`src/rtl/cpu_pkg.sv`:
```
// Shared CPU definitions: control-word layout and opcode encodings,
// common to the sequencer and the datapath.
package cpu_pkg;

   localparam int unsigned CTRL_W = 12;

   localparam int unsigned CTL_HLT       = 11;
   localparam int unsigned CTL_PC_INC    = 10;
   localparam int unsigned CTL_PC_EN     = 9;
   localparam int unsigned CTL_MAR_LOAD  = 8;
   localparam int unsigned CTL_MEM_EN    = 7;
   localparam int unsigned CTL_IR_LOAD   = 6;
   localparam int unsigned CTL_IR_EN     = 5;
   localparam int unsigned CTL_A_LOAD    = 4;
   localparam int unsigned CTL_A_EN      = 3;
   localparam int unsigned CTL_B_LOAD    = 2;
   localparam int unsigned CTL_ADDER_SUB = 1;
   localparam int unsigned CTL_ADDER_EN  = 0;

   typedef enum logic [3:0] {
      OP_LDA = 4'h0,
      OP_ADD = 4'h1,
      OP_SUB = 4'h2,
      OP_HLT = 4'hF
   } opcode_e;

endpackage

```
`src/rtl/cpu_datapath_if.sv`:
```
// Sequencer/loader <-> datapath signal bundle; master drives control and
// program-load, slave is the datapath.
interface cpu_datapath_if #(
   parameter int unsigned ADDR_W = 4,
   parameter int unsigned DATA_W = 8
);
   import cpu_pkg::*;

   logic [CTRL_W-1:0] ctrl;
   logic              prog_we;
   logic [ADDR_W-1:0] prog_addr;
   logic [DATA_W-1:0] prog_data;
   logic [3:0]        opcode;
   logic [DATA_W-1:0] a_out;
   logic [DATA_W-1:0] bus_out;
   logic              flag_c;
   logic              flag_z;
   logic              halted;
   logic              bus_conflict;

   modport master (
      output ctrl, prog_we, prog_addr, prog_data,
      input  opcode, a_out, bus_out, flag_c, flag_z, halted, bus_conflict
   );

   modport slave (
      input  ctrl, prog_we, prog_addr, prog_data,
      output opcode, a_out, bus_out, flag_c, flag_z, halted, bus_conflict
   );
endinterface

```
`src/rtl/cpu_alu.sv`:
```
// Combinational adder/subtractor; for subtraction carry=1 means a >= b.
module cpu_alu #(
   parameter int unsigned DATA_W = 8
) (
   input  logic [DATA_W-1:0] a,
   input  logic [DATA_W-1:0] b,
   input  logic              sub,
   output logic [DATA_W-1:0] sum,
   output logic              carry,
   output logic              zero
);
   logic [DATA_W-1:0] b_opnd;

   always_comb begin
      b_opnd       = sub ? ~b : b;
      {carry, sum} = {1'b0, a} + {1'b0, b_opnd} + {{DATA_W{1'b0}}, sub};
      zero         = (sum == '0);
   end
endmodule

```
`src/rtl/cpu_datapath.sv`:
```
// Execution side of the 8-bit CPU: PC, MAR, RAM, IR, A, B, ALU and the
// shared bus, driven by one control word per cycle.
module cpu_datapath
   import cpu_pkg::*;
#(
   parameter int unsigned ADDR_W = 4,
   parameter int unsigned DATA_W = 8,
   parameter int unsigned DEPTH  = 16
) (
   input logic          clk,
   input logic          rst,
   cpu_datapath_if.slave dp
);
   logic [ADDR_W-1:0] pc;
   logic [ADDR_W-1:0] mar;
   logic [DATA_W-1:0] ir;
   logic [DATA_W-1:0] a;
   logic [DATA_W-1:0] b;
   logic              flag_c;
   logic              flag_z;
   logic              halted;
   logic              bus_conflict;
   logic [DATA_W-1:0] ram [DEPTH];

   logic [DATA_W-1:0] bus;
   logic [DATA_W-1:0] sum;
   logic              carry;
   logic              zero;
   logic              multi_drv;
   logic [CTRL_W-1:0] c;

   assign c = dp.ctrl;

   cpu_alu #(.DATA_W(DATA_W)) u_alu (
      .a     (a),
      .b     (b),
      .sub   (c[CTL_ADDER_SUB]),
      .sum   (sum),
      .carry (carry),
      .zero  (zero)
   );

   always_comb begin
      bus = '0;
      if (c[CTL_PC_EN])         bus = DATA_W'(pc);
      else if (c[CTL_MEM_EN])   bus = ram[mar];
      else if (c[CTL_IR_EN])    bus = DATA_W'(ir[ADDR_W-1:0]);
      else if (c[CTL_A_EN])     bus = a;
      else if (c[CTL_ADDER_EN]) bus = sum;
      multi_drv = $countones({c[CTL_PC_EN], c[CTL_MEM_EN], c[CTL_IR_EN],
                              c[CTL_A_EN], c[CTL_ADDER_EN]}) > 1;
   end

   // Program-load port is independent of halt and reset.
   always_ff @(posedge clk) begin
      if (dp.prog_we) ram[dp.prog_addr] <= dp.prog_data;
   end

   always_ff @(posedge clk or posedge rst) begin
      if (rst) begin
         pc           <= '0;
         mar          <= '0;
         ir           <= '0;
         a            <= '0;
         b            <= '0;
         flag_c       <= 1'b0;
         flag_z       <= 1'b0;
         halted       <= 1'b0;
         bus_conflict <= 1'b0;
      end else if (!halted) begin
         if (c[CTL_HLT])      halted <= 1'b1;
         if (multi_drv)       bus_conflict <= 1'b1;
         if (c[CTL_PC_INC])   pc <= pc + 1'b1;
         if (c[CTL_MAR_LOAD]) mar <= bus[ADDR_W-1:0];
         if (c[CTL_IR_LOAD])  ir <= bus;
         if (c[CTL_B_LOAD])   b <= bus;
         // A driving the bus into itself is a no-op even if a higher-priority source wins.
         if (c[CTL_A_LOAD] && !c[CTL_A_EN]) a <= bus;
         if (c[CTL_A_LOAD] && c[CTL_ADDER_EN]) begin
            flag_c <= carry;
            flag_z <= zero;
         end
      end
   end

   assign dp.opcode       = ir[DATA_W-1 -: 4];
   assign dp.a_out        = a;
   assign dp.bus_out      = bus;
   assign dp.flag_c       = flag_c;
   assign dp.flag_z       = flag_z;
   assign dp.halted       = halted;
   assign dp.bus_conflict = bus_conflict;
endmodule

```
`src/flat_wrapper.sv`:
```
// flat-port wrapper written by rule: the top's interface ports become plain ports
module cpu_datapath_flat import cpu_pkg::*;
#(
   parameter int unsigned ADDR_W = 4,
   parameter int unsigned DATA_W = 8,
   parameter int unsigned DEPTH  = 16
)
  (clk, rst, dp_ctrl, dp_prog_we, dp_prog_addr, dp_prog_data, dp_opcode, dp_a_out, dp_bus_out, dp_flag_c, dp_flag_z, dp_halted, dp_bus_conflict);
  cpu_datapath_if #(.ADDR_W(ADDR_W), .DATA_W(DATA_W)) dp_i ();
  input logic clk;
  input logic rst;
  input wire logic [$bits(dp_i.ctrl)-1:0] dp_ctrl;
  input wire logic [$bits(dp_i.prog_we)-1:0] dp_prog_we;
  input wire logic [$bits(dp_i.prog_addr)-1:0] dp_prog_addr;
  input wire logic [$bits(dp_i.prog_data)-1:0] dp_prog_data;
  output wire logic [$bits(dp_i.opcode)-1:0] dp_opcode;
  output wire logic [$bits(dp_i.a_out)-1:0] dp_a_out;
  output wire logic [$bits(dp_i.bus_out)-1:0] dp_bus_out;
  output wire logic [$bits(dp_i.flag_c)-1:0] dp_flag_c;
  output wire logic [$bits(dp_i.flag_z)-1:0] dp_flag_z;
  output wire logic [$bits(dp_i.halted)-1:0] dp_halted;
  output wire logic [$bits(dp_i.bus_conflict)-1:0] dp_bus_conflict;
  assign dp_i.ctrl = dp_ctrl;
  assign dp_i.prog_we = dp_prog_we;
  assign dp_i.prog_addr = dp_prog_addr;
  assign dp_i.prog_data = dp_prog_data;
  assign dp_opcode = dp_i.opcode;
  assign dp_a_out = dp_i.a_out;
  assign dp_bus_out = dp_i.bus_out;
  assign dp_flag_c = dp_i.flag_c;
  assign dp_flag_z = dp_i.flag_z;
  assign dp_halted = dp_i.halted;
  assign dp_bus_conflict = dp_i.bus_conflict;
  cpu_datapath #(.ADDR_W(ADDR_W), .DATA_W(DATA_W), .DEPTH(DEPTH)) u_core (.clk(clk), .rst(rst), .dp(dp_i));
endmodule
```
`config.mk`:
```
export PLATFORM = ihp-sg13g2
export DESIGN_NAME = cpu_datapath_flat
export DESIGN_NICKNAME = d
export VERILOG_FILES = /design/src/rtl/cpu_pkg.sv /design/src/rtl/cpu_datapath_if.sv /design/src/rtl/cpu_alu.sv /design/src/rtl/cpu_datapath.sv /design/src/flat_wrapper.sv
export SDC_FILE = /design/constraint.sdc
export NUM_CORES = 1
export LEC_CHECK = 0
export ABC_AREA = 1
export BUFFER_PORTS_ARGS = -buffer_cell sg13g2_buf_2
export CORE_UTILIZATION = 35
export CTS_CLUSTER_SIZE = 4
export DETAILED_ROUTE_END_ITERATION = 16
export PLACE_DENSITY = 0.52
export SLEW_MARGIN = 20
export SYNTH_ARGS = -nofsm -noshare
export SYNTH_HDL_FRONTEND = slang
export SYNTH_SLANG_ARGS = --single-unit
```
`constraint.sdc`:
```
create_clock -name clk -period 2.6 [get_ports clk]
set_input_delay 0.52 -clock clk [delete_from_list [all_inputs] [get_ports clk]]
set_output_delay 0.52 -clock clk [all_outputs]
set_load 0.1 [all_outputs]
```
Word-level counts from Yosys, hierarchy flattened
Memory sizes are Yosys's and may differ from the RTL's.
Cells that the tools add are included.
{ "totals": {"regBits": 36, "ramBits": 128, "input_bits": 27, "out_inout_bits": 24, "n_memories": 1} }
{ "mem_list": {"columns": ["memory", "words", "word_bits", "read_ports", "rd_clocked_by_memory_dff", "wr", "line_no", "source"], "rows": [
  ["u_core.ram", 16, 8, 1, 0, 1, "cpu_datapath.sv:23", "logic [DATA_W-1:0] ram [DEPTH];"]
]} }
{ "classes": {"addsub": 7, "magnitude_cmp": 1, "n_mux": 10, "bitwise": 2, "n_reduce_logical": 11} }
{ "ops": {"columns": ["cell", "count"], "rows": [
  ["$mux W8", 6],
  ["$add A32 B1 Y32", 1],
  ["$add A32 B32 Y32", 1],
  ["$gt A32 B2 Y1 const B", 1],
  ["$reduce_and A2 Y1", 7],
  ["$add A8 B8 Y9", 1],
  ["$add A9 B1 Y9", 1],
  ["$logic_not A8 Y1", 1],
  ["$not A8 Y8", 1],
  ["$add A1 B1 Y2", 2],
  ["$add A4 B1 Y4 const B", 1],
  ["$mux W1", 4],
  ["$logic_and A1 B1 Y1", 2],
  ["$logic_not A1 Y1", 1],
  ["$not A1 Y1", 1]
]} }

Longest topological paths before layout
Gate-level depths: netlist of run 1.
{ "logic_depth": {"word_depth": 9, "mapped_depth": 20} }

Modules after synthesis
Synthesis of run 1 repeated with hierarchy kept, for this count alone.
{ "unflattened": {"cells_unflattened": 1030, "area_unflattened_um2": 15866.8} }
{ "modules_own_cells": {"columns": ["module", "instances", "cells_per_inst", "area_each_um2", "seq_area_each_um2"], "rows": [
  ["cpu_datapath", 1, 969, 15199.1, 8034.2],
  ["cpu_alu", 1, 61, 667.7, 0.0]
]} }

Least setup slack after synthesis of run 1
Ideal clock, no wire load.
{ "synth_timing": {"kind": "in2out", "start": "input dp_ctrl[1]", "end": "output dp_bus_out[7]", "arrival_time_ns": 2.176, "slack_ns": -0.096, "cell_stages": 16, "path_buffers": 1, "path_cell_list": "buf_16 -> xnor2_1 -> xnor2_1 -> o21ai_1 -> nand2_2 -> nand2_2 -> nand2_2 -> nand2_2 -> nand2_2 -> nand2_2 -> nand2_2 -> nand3_1 -> nand3_1 -> nand2_1 -> nand2_2 -> a21oi_1"} }
{ "synth_via": {"elab_chain_cells": 8} }
{ "synth_lines": {"columns": ["item", "line_no", "source"], "rows": [
  ["from (decl)", "flat_wrapper.sv:12", "input wire logic [$bits(dp_i.ctrl)-1:0] dp_ctrl;"],
  ["$mux W8", "cpu_alu.sv:15", "b_opnd = sub ? ~b : b;"],
  ["$add A8 B8 Y9", "cpu_alu.sv:16", "{carry, sum} = {1'b0, a} + {1'b0, b_opnd} + {{DATA_W{1'b0}}, sub};"],
  ["$add A9 B1 Y9 (*)", "cpu_alu.sv:16", null],
  ["$mux W8 (*)", "cpu_datapath.sv:49", "else if (c[CTL_ADDER_EN]) bus = sum;"],
  ["$mux W8 (*)", "cpu_datapath.sv:48", "else if (c[CTL_A_EN]) bus = a;"],
  ["$mux W8 (*)", "cpu_datapath.sv:47", "else if (c[CTL_IR_EN]) bus = DATA_W'(ir[ADDR_W-1:0]);"],
  ["$mux W8 (*)", "cpu_datapath.sv:46", "else if (c[CTL_MEM_EN]) bus = ram[mar];"],
  ["$mux W8 (*)", "cpu_datapath.sv:45", "if (c[CTL_PC_EN]) bus = DATA_W'(pc);"],
  ["to (decl)", "flat_wrapper.sv:18", "output wire logic [$bits(dp_i.bus_out)-1:0] dp_bus_out;"]
]} }
Mark *: on every way between the ends. The rest lies on a longest branch, timed or not.

Worst setup path in the final report of run 1
Same ends and word-level chain as after synthesis.

==> results.json, run 1 <==
{
  "required_ns": 2.08,
  "path_class": "input pin to output pin",
  "slew_viol_final": 0,
  "yosysWarningCount": 1,
  "hold_viol_final": 0,
  "htree_num_levels": 5,
  "swShare": 0.185,
  "arrival_ns": 1.92,
  "violations": "fanout limit",
  "drive_gt1_frac": 0.124,
  "port_buffers": 50,
  "worstPathMaxFanout": 5,
  "place_area_um2": 16700,
  "min_period_ns": 2.44,
  "routed_via_density": 5.64,
  "cp-start-kind": "input pin",
  "cts_max_path_buffers": 3,
  "synthTopCellsByCount": "o21ai_1, dfrbpq_1, nand2_1",
  "path_cells": "buf_8, xnor2_1, nand2_2, a21oi_2, o21ai_1, nand2_2, nand2_2, nand2_2, nand2_2, nand2_2, nand2_2, nand2_2, nand2_2, nand2_2, nand3_1, nand2_2, nand2_2, a21oi_2, buf_16",
  "power.share.combinational": 0.091,
  "period_share": 0.939,
  "cts-root-buf": "buf_8",
  "taps": 0,
  "p_leak_uw": 1.56,
  "initial_core_util": 0.354,
  "ys.flop_type": "dfrbpq_1",
  "power_density_nw_per_um2": 403,
  "syn_to_final_growth_pct": 23.7,
  "die_h_um": 241,
  "slowest_delay_ns": 0.13,
  "core_um2": 41900,
  "p_switching_uw": 1370,
  "grt_max_degree": 17,
  "overflow": 0,
  "routedWlPerCell_um": 25.4,
  "r2r_slack_ns": 0.87,
  "fin_tns_setup_ns": 0,
  "rsz0062_at_grt": "yes",
  "outcome": "finished, violations left",
  "drt_pass1_iterations": 4,
  "ant_nets": 0,
  "yosysTopAreaCell": "dfrbpq_1",
  "sequentialPowerShare": 0.549,
  "cp_common_cell": "nand2_2",
  "clk_latency_ns": 0.37,
  "fp-row-count": 54,
  "ios": 51,
  "hold_slack_ns": 0.277,
  "grt_pass1_wl_mm": 48.7,
  "hp-class": "flop to flop",
  "wirelength_mm": 31.5,
  "synth_cell_types": 28,
  "worstReg2RegEnd": "u_core.dp.a_out[4]$_DFFE_PP0P_",
  "setup_viol": 0,
  "drv_cap": 0,
  "fmax_mhz": 410,
  "synthTopCellsByArea": "dfrbpq_1, o21ai_1, nand2_1",
  "synth_cells": 964,
  "synth_top_cell_area_share": 0.541,
  "drt-initial-drc-count": 271,
  "worst_setup_path_end_kind": "output pin",
  "grt_usage": 0.0734,
  "final_cell_area_um2": 18400,
  "critPathLaunch": "dp_ctrl[1]",
  "min_from": "u_core.pc[3]$_DFFE_PP0P_",
  "syn_avg_cell_area_um2": 15.4,
  "drc_errors": 0,
  "yosys_register_bits": 164,
  "endpoint": "dp_bus_out[7]",
  "ff2ff_path_depth": 12,
  "antenna_found_initial": 0,
  "clk_pin_slew_ns": 0.03,
  "hpwl_mm": 23.9,
  "die-area_um2": 58100,
  "netlist_area_um2": 14900,
  "ys_seq_area_frac": 0.541,
  "grt_pass1_vias": 7261,
  "intPower_uw": 6040,
  "num_vias": 6985,
  "r2r_start": "u_core.mar[0]$_DFFE_PP0P_",
  "ir_drop_v": 0.00752,
  "diodes": 0,
  "cts.sinks": 164,
  "cts_buffers": 49,
  "cts_tree": "done",
  "tightest_slew_ns": 0.392,
  "drv_fanout": 1,
  "yosys.cell_count.top_type": "o21ai_1",
  "power.share.clock": 0.360,
  "cp_slowest_cell": "xnor2_1",
  "gp_congestion": 0.446,
  "slew_headroom": 0.844,
  "skew_ns": 0.00605,
  "finish.net_count": 1263,
  "dieWidth_um": 241
}
cell type report:
cell class                 count  area, um^2
timing repair buffer         158        1560
multi-input combinational    655        5870
tie                          128         929
inverter                      80         450
sequential                   164        8040
fill                        2631       23600
clock inverter                 4        21.8
clock buffer                  49        1500
sequential cells by signal (all words and copies together), names as in the netlist:
| name | cells |
|---|---|
| u_core.dp.bus_conflict | 1 |
| u_core.ram | 128 |
| u_core.dp.flag_z | 1 |
| u_core.mar | 4 |
| u_core.ir | 8 |
| u_core.dp.flag_c | 1 |
| u_core.pc | 4 |
| u_core.dp.a_out | 8 |
| u_core.dp.halted | 1 |
| u_core.b | 8 |
worst max-delay path: cells and delay by family:
kind	cells	cell delay (ns)
buffers and inverters	2	0.19
XOR/XNOR	1	0.13
AND/OR/NAND/NOR	13	0.76
AO/OA/AOI/OAI	3	0.32
metrics by stage:
step | std cells | setup WS [ns] | power, uW | util
floorplan | 1091 | 0.0331 | 4530 | -
global placement | 1177 | 0.155 | 4750 | 0.398
detailed placement | 1177 | 0.121 | 4760 | 0.398
CTS | 1230 | 0.0121 | 7450 | 0.435
global route | 1238 | -0.0272 | 7690 | 0.438
finish | 1238 | 0.159 | 7410 | 0.438
cells by family after synthesis:
group / Yosys count / share of synthesized area
AND/OR/NAND/NOR: 343 / 0.185
AO/OA/AOI/OAI: 284 / 0.180
flip-flops: 164 / 0.541
buffers and inverters: 144 / 0.0651
XOR/XNOR: 23 / 0.0225
multiplexers: 5 / 0.00611
other: 1 / 0.000488
power groups by stage:
stage,registers (uW),logic (uW),clock network [uW]
6_report,4060,677,2670
5_1_grt,4100,764,2830
4_1_cts,4070,669,2710
3_5_place_dp,4090,665,0
3_3_place_gp,4090,654,0
2_1_floorplan,4070,463,0
layout by cell type (no fill, tap or decap):
master / n
nor3_1: 4
buf_8: 36
nor4_1: 1
buf_16: 22
buf_1: 88
nand2b_1: 39
buf_4: 4
nor2b_1: 4
xnor2_1: 12
xor2_1: 11
nor2_2: 3
nand3_1: 59
o21ai_1: 178
a21o_1: 7
a221oi_1: 6
nand2_1: 161
inv_4: 1
mux2_1: 5
nand2_2: 16
buf_2: 57
inv_1: 78
a22oi_1: 5
inv_2: 5
tiehi: 128
nand3b_1: 1
nor2_1: 54
and3_1: 1
a21oi_2: 7
dfrbpq_2: 3
a21oi_1: 81
dfrbpq_1: 161
worst min-delay path by stage:
stage                                      end  slack [ns]  cells past startpoint
floorplan             u_core.pc[3]$_DFFE_PP0P_        0.26                      1
global placement      u_core.pc[3]$_DFFE_PP0P_        0.27                      1
detailed placement    u_core.pc[3]$_DFFE_PP0P_        0.27                      1
CTS                   u_core.pc[1]$_DFFE_PP0P_        0.28                      1
global route        u_core.dp.halted$_DFF_PP0_        0.28                      2
finish                u_core.pc[3]$_DFFE_PP0P_        0.28                      1
timing repair:
action                     4_1_cts  5_1_grt
setup buffers                    0        8
resized for setup                1       25
cloned                           0        0
setup endpoints to repair        1        8
hold buffers                     0        0
pin swaps                        0       11
per-layer routing:
metal | vias to the layer above | part of all wire | GRT usage | routed length, um
Metal5 | - | 0.00025 | 0 | 8
Metal4 | 4 | 0.0077 | 0 | 241
Metal3 | 69 | 0.46 | 0.122 | 14500
Metal2 | 3178 | 0.53 | 0.176 | 16800
Metal1 | 3734 | - | - | -
(Power assumes the default switching activity.)
==> inputs of run 2 (changes only) <==
==> constraint.sdc (replaced) <==
create_clock -name clk -period 2.6 [get_ports clk]
set_input_delay 0.39 -clock clk [delete_from_list [all_inputs] [get_ports clk]]
set_output_delay 0.39 -clock clk [all_outputs]
set_load 0.1 [all_outputs]
==> results.json, run 2 (synthesis results as in run 1) <==
{
  "slew_viol_final": 0,
  "clk_latency_ns": 0.37,
  "drt_pass1_iterations": 4,
  "cts_tree": "done",
  "die-area_um2": 58100,
  "diodes": 0,
  "drv_fanout": 1,
  "outcome": "finished, violations left",
  "power_density_nw_per_um2": 409,
  "intPower_uw": 6020,
  "swShare": 0.186,
  "clk_pin_slew_ns": 0.03,
  "multi_input_area_um2": 5860,
  "ctsHoldBuffers": 0,
  "worst_setup_path_end_kind": "output pin",
  "power.share.combinational": 0.088,
  "dp_slack_ns": 0.270,
  "place_area_um2": 16500,
  "sequentialPowerShare": 0.550,
  "skew_ns": 0.00869,
  "r2r_start": "u_core.mar[0]$_DFFE_PP0P_",
  "area.sequential_um2": 8040,
  "power.share.clock": 0.362,
  "grt_max_degree": 17,
  "min_from": "dp_ctrl[11]",
  "num_vias": 6985,
  "hp-class": "input pin to flop",
  "arrival_ns": 2.01,
  "routedWlPerCell_um": 25.2,
  "drt-initial-drc-count": 302,
  "fin_ws_ns": 0.205,
  "finish.net_count": 1258,
  "grt_usage": 0.0730,
  "final_cell_mix": "o21ai_1, dfrbpq_1, nand2_1",
  "cp-start-kind": "flop",
  "n_fill_cell": 2624,
  "antenna_found_initial": 0,
  "ir_drop_v": 0.00687,
  "tightest_slew_ns": 0.373,
  "place_inst": 1176,
  "violations": "fanout limit",
  "critPathLaunch": "u_core.mar[0]$_DFFE_PP0P_",
  "slew_headroom": 0.851,
  "fmax_mhz": 417,
  "rsz0062_at_grt": "no",
  "final_cells": 1233,
  "grt_pass1_vias": 7277,
  "min_period_ns": 2.40,
  "cts_max_path_buffers": 3,
  "fp-row-count": 54,
  "gp_congestion": 0.454,
  "period_share": 0.921,
  "syn_to_final_growth_pct": 21.8,
  "largest_reg_flops": 128,
  "initial_core_util": 0.354,
  "worstPathMaxFanout": 6,
  "overflow": 0,
  "final_cell_area_um2": 18100,
  "p_leak_uw": 1.58,
  "p_switching_uw": 1380,
  "hold_slack_ns": 0.181,
  "setup_viol": 0,
  "wirelength_mm": 31.1,
  "drive_gt1_frac": 0.114,
  "cts.sinks": 164,
  "fin_tns_setup_ns": 0,
  "routed_via_density": 5.67,
  "ant_nets": 0,
  "ios": 51,
  "wl_metal4_um": 511,
  "hold_viol_final": 0,
  "wl_metal2_mm": 16.1,
  "grt_pass1_wl_mm": 48.4,
  "cts_buffers": 49,
  "port_buffers": 50,
  "required_ns": 2.21,
  "layout_commonest_cell": "o21ai_1",
  "htree_num_levels": 5,
  "hpwl_mm": 23.9,
  "taps": 0,
  "dieWidth_um": 241,
  "regMostFlops": "u_core.ram",
  "die_h_um": 241,
  "core_um2": 41900,
  "metal3_wirelength_mm": 14.5,
  "cts-root-buf": "buf_8",
  "drc_errors": 0,
  "path_class": "flop to output pin",
  "drv_cap": 0
}
run 2: cell type report:
type,count,area share
Sequential cell,164,0.444
Multi-Input combinational cell,655,0.324
Clock buffer,49,0.0831
Timing Repair Buffer,153,0.0720
Tie cell,128,0.0513
Inverter,80,0.0246
Clock inverter,4,0.00120
run 2: power groups by stage:
stage / sequential (uW) / combinational, uW / clock (uW)
after global routing: 4100 / 740 / 2830
after detailed placement: 4090 / 637 / 0
after floorplan: 4070 / 462 / 0
after CTS: 4070 / 641 / 2710
final: 4060 / 648 / 2680
after global placement: 4090 / 629 / 0
run 2: worst paths after layout:
| check | end | slack, ns | cells after the start |
|---|---|---|---|
| min in group asynchronous | u_core.ir[7]$_DFFE_PP0P_ | 0.36 | 2 |
| worst max register to register | u_core.dp.a_out[4]$_DFFE_PP0P_ | 0.86 | 11 |
| worst max-delay path | dp_bus_out[5] | 0.20 | 8 |
| worst min-delay path | u_core.dp.halted$_DFF_PP0_ | 0.18 | 2 |
| max in group asynchronous | u_core.b[2]$_DFFE_PP0P_ | 1.67 | 4 |
| worst min register to register | u_core.pc[1]$_DFFE_PP0P_ | 0.28 | 1 |
run 2: timing repair:
item                       in CTS  in global routing
gates resized for setup         0                 17
setup endpoints to repair       0                  8
setup buffers                   0                  4
run 2: metrics by stage:
step / utilization / total power, uW
CTS: 0.429 / 7420
global route: 0.432 / 7670
floorplan: - / 4530
finish: 0.432 / 7390
detailed placement: 0.393 / 4730
global placement: 0.393 / 4720
run 2: critical path: stages, from the launching register on:
cell      delay [ns]
dfrbpq_1        0.29
buf_1           0.20
buf_1           0.20
a21oi_1         0.09
a221oi_1        0.20
o21ai_1         0.18
a21o_1          0.16
a21oi_2         0.12
buf_4           0.20
run 2: layer usage:
metal	up-vias	share of wire	global-route usage
Metal1	3729	-	-
Metal2	3186	0.52	0.171
Metal3	70	0.47	0.125
Metal4	0	0.016	0
Metal5	-	0	0
==> inputs of run 3 (changes only) <==
--- a/config.mk
+++ b/config.mk
@@ -7,10 +7,13 @@
 export LEC_CHECK = 0
 export ABC_AREA = 1
 export BUFFER_PORTS_ARGS = -buffer_cell sg13g2_buf_2
+export CELL_PAD_IN_SITES_DETAIL_PLACEMENT = 0
+export CELL_PAD_IN_SITES_GLOBAL_PLACEMENT = 1
+export CORE_MARGIN = 24
 export CORE_UTILIZATION = 35
 export CTS_CLUSTER_SIZE = 4
 export DETAILED_ROUTE_END_ITERATION = 16
-export PLACE_DENSITY = 0.52
+export PLACE_DENSITY = 0.62
 export SLEW_MARGIN = 20
 export SYNTH_ARGS = -nofsm -noshare
 export SYNTH_HDL_FRONTEND = slang
==> results.json, run 3 (synthesis results as in run 1) <==
{
  "grt_max_degree": 17,
  "required_ns": 2.21,
  "ir_drop_v": 0.00389,
  "grt_usage": 0.0683,
  "routedWlPerCell_um": 26.2,
  "min_period_ns": 2.43,
  "ios": 51,
  "wirelength_mm": 32.5,
  "dieWidth_um": 254,
  "metal3_wirelength_mm": 15.2,
  "drv_fanout": 1,
  "syn_to_final_growth_pct": 22.0,
  "slew_viol_final": 0,
  "cp_common_cell": "o21ai_1",
  "n_fill_cell": 2548,
  "antenna_found_initial": 0,
  "cts_tree": "done",
  "grt_pass1_wl_mm": 50.6,
  "clk_latency_ns": 0.37,
  "largest_reg_flops": 128,
  "final_cells": 1238,
  "wl_metal2_mm": 17.0,
  "wl_metal4_um": 324,
  "setup_viol": 0,
  "top_usage_layer": "Metal2",
  "area.sequential_um2": 8040,
  "path_class": "flop to output pin",
  "die-area_um2": 64500,
  "overflow": 0,
  "layout_commonest_cell": "o21ai_1",
  "routed_via_density": 5.64,
  "grt_pass1_vias": 7421,
  "drive_gt1_frac": 0.114,
  "rsz0062_at_grt": "yes",
  "multi_input_area_um2": 5850,
  "fmax_mhz": 411,
  "drt-initial-drc-count": 317,
  "drv_cap": 0,
  "gp_congestion": 0.480,
  "dp_slack_ns": 0.254,
  "ctsHoldBuffers": 0,
  "period_share": 0.935,
  "place_inst": 1181,
  "hp-class": "input pin to flop",
  "path_cells": "inv_2, buf_1, o21ai_1, a21oi_1, o21ai_1, a221oi_1, nor2_1, o21ai_1, nand2_1, inv_1, buf_4",
  "ant_nets": 0,
  "port_buffers": 50,
  "gr-usage-metal3": 0.115,
  "finalPower_uw": 7390,
  "post-route-util": 0.439,
  "drc_errors": 0,
  "cts_buffers": 49,
  "cts_max_path_buffers": 3,
  "taps": 0,
  "power_density_nw_per_um2": 408,
  "fin_tns_setup_ns": 0,
  "initial_core_util": 0.360,
  "fp-row-count": 53,
  "regMostFlops": "u_core.ram",
  "slowest_delay_ns": 0.26,
  "violations": "fanout limit",
  "use_metal2": 0.162,
  "cts.sinks": 164,
  "num_vias": 6984,
  "hpwl_mm": 24.8,
  "diodes": 0,
  "fin_ws_ns": 0.169,
  "skew_ns": 0.00588,
  "finish.net_count": 1263,
  "final_cell_mix": "o21ai_1, nand2_1, dfrbpq_1",
  "cp-start-kind": "flop",
  "slew_headroom": 0.856,
  "die_h_um": 254,
  "p_leak_uw": 1.54,
  "worst_setup_path_end_kind": "output pin",
  "cp_slowest_cell": "dfrbpq_1",
  "arrival_ns": 2.04,
  "core_um2": 41300,
  "metal4_usage": 0,
  "htree_num_levels": 5,
  "clk_pin_slew_ns": 0.03,
  "drt_pass1_iterations": 4,
  "cts-root-buf": "buf_8",
  "hold_viol_final": 0,
  "outcome": "finished, violations left",
  "worstPathMaxFanout": 8,
  "tightest_slew_ns": 0.362
}
==> run 3: cell types whose count changed in the layout (fill, tap and decap cells not counted), sizes merged <==
| cell | delta |
|---|---|
| buf | +5 |
==> run 3: final timing paths <==
check                                                endpoint                      start  slack (ns)  cells after the start
min in group asynchronous  u_core.dp.bus_conflict$_DFFE_PP0P_                        rst        0.42                      2
hold / removal                     u_core.dp.halted$_DFF_PP0_                dp_ctrl[11]        0.17                      2
setup / recovery                                dp_bus_out[2]  u_core.mar[3]$_DFFE_PP0P_        0.17                     11
setup reg to reg                    u_core.mar[2]$_DFFE_PP0P_  u_core.mar[3]$_DFFE_PP0P_        0.81                     11
max in group asynchronous      u_core.dp.a_out[1]$_DFFE_PP0P_                        rst        1.68                      4
hold reg to reg                      u_core.pc[1]$_DFFE_PP0P_   u_core.pc[1]$_DFFE_PP0P_        0.28                      1
==> run 3: per-layer routing <==
metal / vias to the layer above / share of wire
Metal1: 3744 / -
Metal2: 3198 / 0.52
Metal3: 42 / 0.47
Metal4: 0 / 0.010
Metal5: - / 0
==> run 3: worst max-delay path, delay by kind of cell (launching register included) <==
| kind | cells | cell delay, ns |
|---|---|---|
| DFF | 1 | 0.26 |
| and+or+nand+nor | 2 | 0.19 |
| AOI/OAI and AO/OA | 5 | 0.61 |
| buffers and inverters | 4 | 0.60 |
==> run 3: final cells by class <==
class                      instances  area share
clock buffer                      49      0.0830
clock inverter                     4     0.00120
inverter                          80      0.0246
multi-input combinational        655       0.323
sequential                       164       0.443
tie                              128      0.0513
timing repair buffer             158      0.0738
==> run 3: power breakdown <==
group          internal, uW  switching, uW  total [uW]
Sequential             3930            133        4060
Clock                  1830            852        2680
Combinational           252            389         642
Total                  6010           1370        7390
==> run 3: repair_timing <==
action | 4_1_cts | 5_1_grt
endpoints found under the setup margin | 2 | 8
pin swaps | 1 | 4
setup buffers | 0 | 4
gates resized for setup | 3 | 16
==> run 3: through the flow <==
| stage | cell area (um^2) | hold slack (ns) |
|---|---|---|
| global route | 18100 | 0.141 |
| floorplan | 15800 | 0.258 |
| finish | 18100 | 0.173 |
| CTS | 18000 | 0.144 |
| global placement | 16500 | 0.273 |
| detailed placement | 16500 | 0.274 |
